<file path="src/rtl/bell_tone_sel.sv">
`timescale 1ns/1ps
// -----------------------------------------------------------------------------
// bell_tone_sel
//   Doorbell tone generator. One shared prescaler produces a 1-clk "tick" every
//   PRE_DIV clocks; a single programmable half-period counter derives the
//   selected tone from it. Two buttons step the tone index (with wrap) and a
//   ring request plays the latched tone for DUR_TICKS ticks.
//
// Build option:
//   BELL_TONE_SEL_DEBOUNCE_EN - when defined, each synchronised input passes a
//   tick-based debouncer (DEB_TICKS stable ticks) before edge detection.
//
// Ports:
//   clk       in   system clock, rising edge
//   _rst      in   asynchronous active-low reset
//   btn_up    in   raw button, step tone index up
//   btn_dn    in   raw button, step tone index down
//   ring      in   raw ring request (rising edge)
//   out       out  square-wave buzzer drive
//   busy      out  high while a ring is playing
//   tone_idx  out  currently selected tone
// -----------------------------------------------------------------------------
module bell_tone_sel #(
  parameter int PRE_DIV   = 5000,
  parameter int N_TONES   = 20,
  parameter int DUR_TICKS = 1000,
  parameter int DEB_TICKS = 8
) (
  input  logic                       clk,
  input  logic                       _rst,
  input  logic                       btn_up,
  input  logic                       btn_dn,
  input  logic                       ring,
  output logic                       out,
  output logic                       busy,
  output logic [$clog2(N_TONES)-1:0] tone_idx
);

  localparam int TW = $clog2(N_TONES);
  localparam int PW = $clog2(PRE_DIV);
  localparam int DW = $clog2(DUR_TICKS + 1);

  if (PRE_DIV < 2 || N_TONES < 2 || DUR_TICKS < 1 || DEB_TICKS < 1) begin : g_param_check
    $error("bell_tone_sel: illegal parameter value");
  end

  typedef enum logic {S_IDLE, S_RING} state_e;

  // ---------------------------------------------------------------------------
  // Shared prescaler
  // ---------------------------------------------------------------------------
  logic [PW-1:0] pre_cnt_q;
  logic          tick;

  assign tick = (pre_cnt_q == PW'(PRE_DIV - 1));

  // NOTE: sequential state uses non-blocking assignments so every flop samples
  // the values from before the edge, regardless of block ordering.
  always_ff @(posedge clk or negedge _rst) begin
    if (!_rst)     pre_cnt_q <= '0;
    else if (tick) pre_cnt_q <= '0;
    else           pre_cnt_q <= pre_cnt_q + 1'b1;
  end

  // ---------------------------------------------------------------------------
  // Input conditioning: bit 0 = up, bit 1 = down, bit 2 = ring
  // ---------------------------------------------------------------------------
  logic [2:0] raw;
  logic [2:0] sync1_q, sync2_q;
  logic [2:0] level;
  logic [2:0] prev_q;
  logic [2:0] pulse;

  assign raw = {ring, btn_dn, btn_up};

  always_ff @(posedge clk or negedge _rst) begin
    if (!_rst) begin
      sync1_q <= '0;
      sync2_q <= '0;
    end else begin
      sync1_q <= raw;
      sync2_q <= sync1_q;
    end
  end

`ifdef BELL_TONE_SEL_DEBOUNCE_EN
  localparam int BW = $clog2(DEB_TICKS + 1);

  for (genvar g = 0; g < 3; g++) begin : g_deb
    logic          filt_q;
    logic [BW-1:0] cnt_q;

    // The filtered level flips only after the synced level has disagreed with
    // it on DEB_TICKS consecutive ticks; any agreeing tick restarts the count.
    always_ff @(posedge clk or negedge _rst) begin
      if (!_rst) begin
        filt_q <= 1'b0;
        cnt_q  <= '0;
      end else if (tick) begin
        if (sync2_q[g] != filt_q) begin
          if (cnt_q == BW'(DEB_TICKS - 1)) begin
            filt_q <= sync2_q[g];
            cnt_q  <= '0;
          end else begin
            cnt_q <= cnt_q + 1'b1;
          end
        end else begin
          cnt_q <= '0;
        end
      end
    end

    assign level[g] = filt_q;
  end
`else
  assign level = sync2_q;
`endif

  always_ff @(posedge clk or negedge _rst) begin
    if (!_rst) prev_q <= '0;
    else       prev_q <= level;
  end

  assign pulse = level & ~prev_q;

  // ---------------------------------------------------------------------------
  // Tone index (updates in any FSM state)
  // ---------------------------------------------------------------------------
  logic [TW-1:0] tone_q, tone_d;

  // NOTE: every combinational output gets a default first so no path can
  // leave it unassigned and infer a latch.
  always_comb begin
    tone_d = tone_q;
    if (pulse[0] && !pulse[1]) begin
      tone_d = (tone_q == TW'(N_TONES - 1)) ? '0 : tone_q + 1'b1;
    end else if (pulse[1] && !pulse[0]) begin
      tone_d = (tone_q == '0) ? TW'(N_TONES - 1) : tone_q - 1'b1;
    end
  end

  always_ff @(posedge clk or negedge _rst) begin
    if (!_rst) tone_q <= '0;
    else       tone_q <= tone_d;
  end

  // ---------------------------------------------------------------------------
  // Ring FSM
  // ---------------------------------------------------------------------------
  state_e        state_q, state_d;
  logic [TW-1:0] tone_lat_q, tone_lat_d;
  logic [TW-1:0] half_q, half_d;
  logic [DW-1:0] dur_q, dur_d;
  logic          out_q, out_d;

  always_comb begin
    state_d    = state_q;
    tone_lat_d = tone_lat_q;
    half_d     = half_q;
    dur_d      = dur_q;
    out_d      = out_q;
    unique case (state_q)
      S_IDLE: begin
        out_d = 1'b0;
        if (pulse[2]) begin
          state_d    = S_RING;
          tone_lat_d = tone_q;
          dur_d      = DW'(DUR_TICKS);
          half_d     = '0;
        end
      end
      S_RING: begin
        // A retrigger takes priority over a coincident tick (including the
        // final one) and keeps the output phase.
        if (pulse[2]) begin
          tone_lat_d = tone_q;
          dur_d      = DW'(DUR_TICKS);
          half_d     = '0;
        end else if (tick) begin
          if (half_q == tone_lat_q) begin
            out_d  = ~out_q;
            half_d = '0;
          end else begin
            half_d = half_q + 1'b1;
          end
          dur_d = dur_q - 1'b1;
          if (dur_q == DW'(1)) begin
            state_d = S_IDLE;
            out_d   = 1'b0;
          end
        end
      end
      default: state_d = S_IDLE;
    endcase
  end

  always_ff @(posedge clk or negedge _rst) begin
    if (!_rst) begin
      state_q    <= S_IDLE;
      tone_lat_q <= '0;
      half_q     <= '0;
      dur_q      <= '0;
      out_q      <= 1'b0;
    end else begin
      state_q    <= state_d;
      tone_lat_q <= tone_lat_d;
      half_q     <= half_d;
      dur_q      <= dur_d;
      out_q      <= out_d;
    end
  end

  assign out      = out_q;
  assign busy     = (state_q == S_RING);
  assign tone_idx = tone_q;

endmodule

</file>
<file path="config.mk">
export PLATFORM = asap7
export DESIGN_NAME = bell_tone_sel
export DESIGN_NICKNAME = d
export VERILOG_FILES = /design/src/rtl/bell_tone_sel.sv
export SDC_FILE = /design/constraint.sdc
export NUM_CORES = 1
export LEC_CHECK = 0
export BUFFER_PORTS_ARGS = -buffer_cell BUFx2_ASAP7_75t_R
export CORE_ASPECT_RATIO = 0.6
export CORE_MARGIN = 2
export CORE_UTILIZATION = 28
export CORNER = TC
export CTS_CLUSTER_DIAMETER = 40
export CTS_CLUSTER_SIZE = 40
export DETAILED_ROUTE_END_ITERATION = 10
export SLEW_MARGIN = 10
export SYNTH_ARGS = -nofsm -noshare
export SYNTH_HDL_FRONTEND = slang
export SYNTH_SLANG_ARGS = --single-unit
</file>
<file path="constraint.sdc">
# times in ps, capacitances in fF
create_clock -name clk -period 360 [get_ports clk]
set_clock_uncertainty 15 [all_clocks]
set_input_delay 54 -clock clk [delete_from_list [all_inputs] [get_ports clk]]
set_output_delay 54 -clock clk [all_outputs]
set_load 0.5 [all_outputs]
</file>
==> results.md, run 1 <==
- Status: finished clean
- Initial Utilization: 29.5%
- Post-Layout Inst Area: roughly 42 um^2
- Async set-reset flop share out of synthesis: 100%
- GP Congestion: 0.519
- GRT overflow: 0
- M3 WL: approximately 250 um
- Setup Buffers After CTS: 0
- Syn-to-layout area delta: 16.0%
- CTS tree: done
- CP required: 387 ps
- YS warnings: 1
- Clk buf depth: 2
- Synthesized area: 36.0 um^2
- Overall power: 0.342 mW
- Core Footprint: 122 um^2
- Sequential area share after synthesis: 51.6%
- Hold Path Sink: sync1_q[1]
- Max Fclk: 3050 MHz
- Worst min-delay path category: primary input to register
- DRC: 0
- Most frequent cells in the layout: 49 x DFFASRHQNx1, 49 x TIEHIx1, 30 x INVx1, 18 x BUFx2
- CP arrival: roughly 350 ps
- Vias in the first global route: 2053
- Register area: 18.6 um^2
- Clock insertion delay at the later pin of the skew report: between 50 and 60 ps
- Headroom to the max-slew limit: 30.8%
- Cell depth of the worst flop-to-flop path: 5
- Distinct cells, synth: 28
- Max-cap violations: 0
- Number of DRC markers in iteration 0: 32
- CP Class: register to register
- P per Cell Area: 8190 nW/um^2
- Wire per inst: 1.66 um
- M4 WL: between 60 and 70 um
- Avg Cell Area, Syn: 0.156 um^2
- Critical path startpoint category: register
- Fin Setup TNS: 0 ps
- Final HPWL DP: 444 um
- Reg2Reg Setup Slack: 32 ps
- Die footprint: roughly 240 um^2
- CTS Hold Buffers Added: 6
- Worst-Margin Slew: 221 ps
- Number of synthesized register bits: just under 50
- Final period utilization: 91.1%
- Cells after synthesis: between 200 and 250
- Final min period: 328 ps
- Chip width: 18.6 um
- # IOs: 12
- Share of cells above drive strength 1: 25.2%
- Post-synth top flop: DFFASRHQNx1
- RR Endpoint: pre_cnt_q[12]
- RSZ-0062 raised after global routing: no
- CTS Buf Count: 5
- First-pass iteration count of the detailed router: 2
- Layout Nets: 306
- Fill cells: 566
- Final setup fails: 0
- # port buffers: 11
- Peak VDD IR: 1.88 mV
- Total GRT Usage: 3.17%
- Final hold vios: 0
- H-Tree Depth: 2
- Area after DPL: 40.6 um^2
- Sink Count: 49
- Reg clk slew, reported paths: 28 ps
- M2 WL: 280 um
- Hold path depth: 3
- Reg2reg start: pre_cnt_q[0]
- Fin. max-slew vios: 0
- Routed via count: 2336
- ANT nets after route: 0
- Largest net degree at the start of global routing: 50
- Chip height: 12.8 um
- ANT cells: 0
- Site row count: 31
- CTS-repair resized insts: 0
- Crit path capture type: register
- Lkg Pwr: ~28 nW
- WL final: between 600 and 700 um
- First-pass GRT wire length: slightly below 1000 um
- Multi-input combinational cell area: 15.8 um^2
- Largest fanout on the critical path: 5
- Vias per inst: 6.42
- Hold path startpoint: btn_dn
- Root Driver: BUFx4
==> routing by layer <==
layer  part of all wire, %  track usage, %
M2                      46            8.18
M3                      42            5.14
M4                      10            1.61
M5                     1.5           0.698
M6                       0               0
M7                       0               0
==> cell usage after synthesis (4+ instances only) <==
cell,instances,area [um^2]
XOR2x2,5,0.802
OR3x1,10,0.875
DFFASRHQNx1,49,18.6
AO21x1,15,1.31
OA21x2,9,0.919
AND2x2,12,1.05
AND5x1,9,1.05
INVx1,30,1.31
OR2x2,7,0.612
AND4x1,7,0.714
NAND2x1,15,1.31
NOR2x1,7,0.612
AO32x1,4,0.467
AOI21x1,4,0.467
OA211x2,4,0.467
OAI21x1,5,0.583
XNOR2x2,11,1.76
AND3x1,13,1.14
==> how the worst max path moves through the flow <==
stage / from / endpoint / slack (ps) / cells past startpoint
floorplan: pre_cnt_q[0] / pre_cnt_q[12] / 46 / 5
global placement: pre_cnt_q[0] / pre_cnt_q[12] / 37 / 5
detailed placement: pre_cnt_q[0] / pre_cnt_q[12] / 34 / 5
CTS: pre_cnt_q[0] / pre_cnt_q[12] / 33 / 5
global route: pre_cnt_q[0] / pre_cnt_q[12] / 25 / 5
finish: pre_cnt_q[0] / pre_cnt_q[12] / 32 / 5
==> report_power, final <==
| group | leakage, nW | internal (mW) | switching, mW | total, mW |
|---|---|---|---|---|
| combinational | 18.6 | 0.0513 | 0.0432 | 0.0945 |
| sequential | 8.29 | 0.142 | 0.0222 | 0.164 |
| clock | 0.870 | 0.0307 | 0.0528 | 0.0835 |
| total | 27.8 | 0.224 | 0.118 | 0.342 |
==> worst max-delay path, stage by stage (launching register included) <==
cell and delay [ps]:
DFFASRHQNx1 80, OR5x1 63, OR5x1 64, OR3x1 43, OR3x1 35, OAI21x1 9
==> logic make-up (layout without fill, tap and decap cells) <==
family / Yosys count / count (layout) / share of synthesized area (%)
AOI/OAI and AO/OA: 46 / 46 / 14.2
xor gates and xnor gates: 16 / 16 / 7.13
buffers and inverters: 33 / 56 / 4.25
DFF: 49 / 49 / 51.6
other: 1 / 49 / 0.122
and+or+nand+nor: 86 / 86 / 22.7
==> area by class of cell <==
type / instances / area share, %
Timing Repair Buffer: 18 / 3.18
Tie cell: 49 / 5.13
Clock inverter: 2 / 0.419
Inverter: 30 / 3.14
Clock buffer: 6 / 1.40
Sequential cell: 49 / 44.5
Tap cell: 62 / 4.33
Multi-Input combinational cell: 148 / 37.9
==> stage by stage <==
step	hold slack [ps]	worst slack [ps]	util [%]	instances
4_1_cts	8.10	32.7	34.2	364
3_3_place_gp	31.9	37.4	33.2	350
5_1_grt	5.74	24.6	34.2	364
2_1_floorplan	17.8	45.8	-	279
3_5_place_dp	32.6	33.7	33.2	350
6_report	9.40	32.1	34.2	364
==> sequential cells by signal (all words and copies together) (netlist names) <==
name / count
pre_cnt_q: 13
dur_q: 10
half_q: 5
tone_idx: 5
tone_lat_q: 5
level: 3
prev_q: 3
sync1_q: 3
busy: 1
out: 1
(Power assumes the default switching activity.)
==> inputs of run 2 (changes only) <==
--- a/config.mk
+++ b/config.mk
@@ -5,6 +5,7 @@
 export SDC_FILE = /design/constraint.sdc
 export NUM_CORES = 1
 export LEC_CHECK = 0
+export ABC_AREA = 1
 export BUFFER_PORTS_ARGS = -buffer_cell BUFx2_ASAP7_75t_R
 export CORE_ASPECT_RATIO = 0.6
 export CORE_MARGIN = 2
==> results.md, run 2 <==
- Area after DPL: 46.6 um^2 (+15%)
- ANT nets after route: 0 (unchanged)
- Most frequent cell after synthesis: DFFASRHQNx1
- Chip height: 13.5 um (+5.6%)
- # IOs: 12 (unchanged)
- Worst min-delay path category: primary input to register
- Fin. max-slew vios: 0 (unchanged)
- WL final: 650 um (+7.6%)
- Fin Setup TNS: 0 ps (unchanged)
- Final Util: 33.2% (-1.0 points)
- Top cell type's share of synthesized area: 44.1% (-7.5 points)
- Critical path startpoint category: register
- Area contributors post-synth: DFFASRHQNx1 44%, OAI21x1 6.9%, NAND2x1 6.7%
- Most frequent cells in the layout: 49 x DFFASRHQNx1, 49 x TIEHIx1, 33 x INVx1, 32 x NAND2x1, 30 x NOR2x1
- Distinct cells, synth: 31 (+11%)
- GP Congestion: 0.540 (+4.0%)
- Hold path depth: 3 (unchanged)
- ANT cells: 0 (unchanged)
- YS warnings: 1 (unchanged)
- Uppermost routed layer: M5
- Die footprint: 268 um^2 (+12%)
- Placed cells: 403 (+15%)
- Setup Buffers After CTS: 0 (unchanged)
- CP arrival: 335 ps (-20 ps)
- Share of cells above drive strength 1: 24.6% (-0.52 points)
- M4 WL: 41 um (-33%)
- Lkg Pwr: 31.8 nW (+14%)
- GRT overflow: 0 (unchanged)
- Sink Count: 49 (unchanged)
- Clock insertion delay at the later pin of the skew report: 61 ps (about the same)
- Final min period: 306 ps (-21.5 ps)
- CTS Buf Count: 5 (unchanged)
- Clk buf depth: 2 (unchanged)
- Reg clk slew, reported paths: 32 ps (+3 ps)
- Final period utilization: 85.1% (-6.0 points)
- Cell depth of the worst flop-to-flop path: 8 (+3)
- Cells after synthesis: 278 (+20%)
- Core Footprint: 145 um^2 (+19%)
- Max Fclk: 3260 MHz (+7.0%)
- Post-synth top flop: DFFASRHQNx1
- # port buffers: 11 (unchanged)
- CTS tree: done
- H-Tree Depth: 2 (unchanged)
- Sw frac: 41.1% (+6.5 points)
- Number of DRC markers in iteration 0: 46 (+44%)
- Total GRT Usage: 3.13% (-0.039 points)
- Wire per inst: 1.56 um (-6.1%)
- Vias per inst: 6.00 (-6.4%)
- Non-Filler Instances: 417 (+15%)
- Psw: 0.176 mW (+49%)
- Final hold vios: 0 (unchanged)
- Largest net degree at the start of global routing: 50 (unchanged)
- Reg2Reg Setup Slack: 54 ps (+21 ps)
- Avg Cell Area, Syn: 0.151 um^2 (-2.9%)
- Clock Power Share: 21.3% (-3.1 points)
- Root Driver: BUFx4
- Synthesized area: 42.1 um^2 (+17%)
- RSZ-0062 raised after global routing: no
- Setup WS pre-CTS: 59.9 ps (+26.3 ps)
- Site row count: 34 (+9.7%)
- Layout Nets: 353 (+15%)
- First-pass GRT wire length: 1100 um (+12%)
- Sequential area share after synthesis: 44.1% (-7.5 points)
- Crit path capture type: register
- P per Cell Area: 8910 nW/um^2 (+8.7%)
- Setup ws final: 53.5 ps (+21.5 ps)
- CP Class: register to register
- Largest fanout on the critical path: 20 (+15)
- Synth area leader: DFFASRHQNx1
- Initial Utilization: 29.1% (-0.43 points)
- Sequential group share of total power: 40.6% (-7.4 points)
- Syn-to-layout area delta: 14.3%
- Combinational Power Share: 38.1% (+10 points)
- Async set-reset flop share out of synthesis: 100% (unchanged)
- Final setup fails: 0 (unchanged)
- M2 WL: 320 um (+14%)
- Hold path startpoint: btn_dn
- Overall power: 0.428 mW (+25%)
- Reg2reg start: pre_cnt_q[0]
- Routed via count: 2504 (+7.2%)
- Status: finished clean
- Internal power: 0.252 mW (+13%)
- M3 WL: 279 um (+11%)
- Hold Path Sink: sync1_q[1]
- Headroom to the max-slew limit: 25.1% (-5.8 points)
- Post-synth top cells: 49 x DFFASRHQNx1, 33 x INVx1, 32 x NAND2x1
- RR Endpoint: dur_q[7]
- Number of synthesized register bits: 49 (unchanged)
- Worst-Margin Slew: 240 ps (+18.4 ps)
- DRC: 0 (unchanged)
- Final HPWL DP: 484 um (+9.2%)
- First-pass iteration count of the detailed router: 4 (+2)
- Biggest regs: pre_cnt_q (13), dur_q (10)
- Largest Register: pre_cnt_q
- WHS: 7.04 ps (-2.36 ps)
- Post-Layout Inst Area: 48.1 um^2 (+15%)
- Max-cap violations: 0 (unchanged)
- Peak VDD IR: 2.41 mV (+28%)
- Chip width: 19.8 um (+6.4%)
- Vias in the first global route: 2264 (+10%)
- CP required: 389 ps (+2 ps)
- Max reg flops: 13 (unchanged)
[run 2: cell count changes in the layout (fill, tap and decap cells not counted), sizes merged, moves of 8 or more]
cell | before | now
AOI21 | 4 | 12
NAND2 | 15 | 42
AND3 | 13 | 3
NOR2 | 7 | 34
OAI21 | 5 | 25
AND5 | 9 | 0
[run 2: repair_timing]
item,CTS,global route
gates resized for setup,0,0
endpoints found under the hold margin,3,0
endpoints found under the setup margin,0,0
hold buffers,6,0
[run 2: worst max path at each step]
stage | from | to | slack [ps] | cells after the start
2_1_floorplan | pre_cnt_q[0] | pre_cnt_q[11] | 82 | 8
3_3_place_gp | pre_cnt_q[0] | dur_q[7] | 65 | 8
3_5_place_dp | pre_cnt_q[0] | dur_q[5] | 60 | 8
4_1_cts | pre_cnt_q[0] | dur_q[7] | 57 | 8
5_1_grt | pre_cnt_q[12] | dur_q[5] | 42 | 8
6_report | pre_cnt_q[0] | dur_q[7] | 54 | 8
[run 2: logic make-up (layout without fill, tap and decap cells)]
logic type                count (synthesis)  count (layout)  synth area share (%)
AOI/OAI and AO/OA                        61              61                  16.1
xor gates and xnor gates                 20              20                  7.62
buffers and inverters                    41              64                  5.54
DFF                                      49              49                  44.1
other                                     1              49                 0.104
and+or+nand+nor                         106             106                  26.5
[run 2: final cells by class]
class                           instances  area [um^2]
Fill cell                             676         96.7
Inverter                               37         1.76
Sequential cell                        49         18.6
Clock inverter                          3        0.510
Tie cell                               49         2.14
Tap cell                               68         1.98
Timing Repair Buffer                   19         1.47
Clock buffer                            5        0.510
Multi-Input combinational cell        187         21.1
[run 2: routing by layer]
metal  track usage [%]  vias up
M1                   -      966
M2                8.34     1429
M3                5.28       95
M4                1.21       14
M5               0.504        0
M6                   0        0
M7                   0        -
[run 2: power groups by stage]
stage	Clock, mW	Combinational [mW]	Sequential [mW]
final	0.0913	0.163	0.174
after global routing	0.0986	0.172	0.176
after CTS	0.0939	0.164	0.174
after detailed placement	0	0.163	0.178
after global placement	0	0.162	0.178
after floorplan	0	0.139	0.175
[run 2: worst max-delay path: stages, from the launching register on]
cell,delay [ps]
DFFASRHQNx1,80
NOR2x2,25
NAND2x2,17
NOR2x2,17
NAND3x2,23
OAI21x1,26
BUFx6f,40
OAI21x1,20
NAND2x1,16
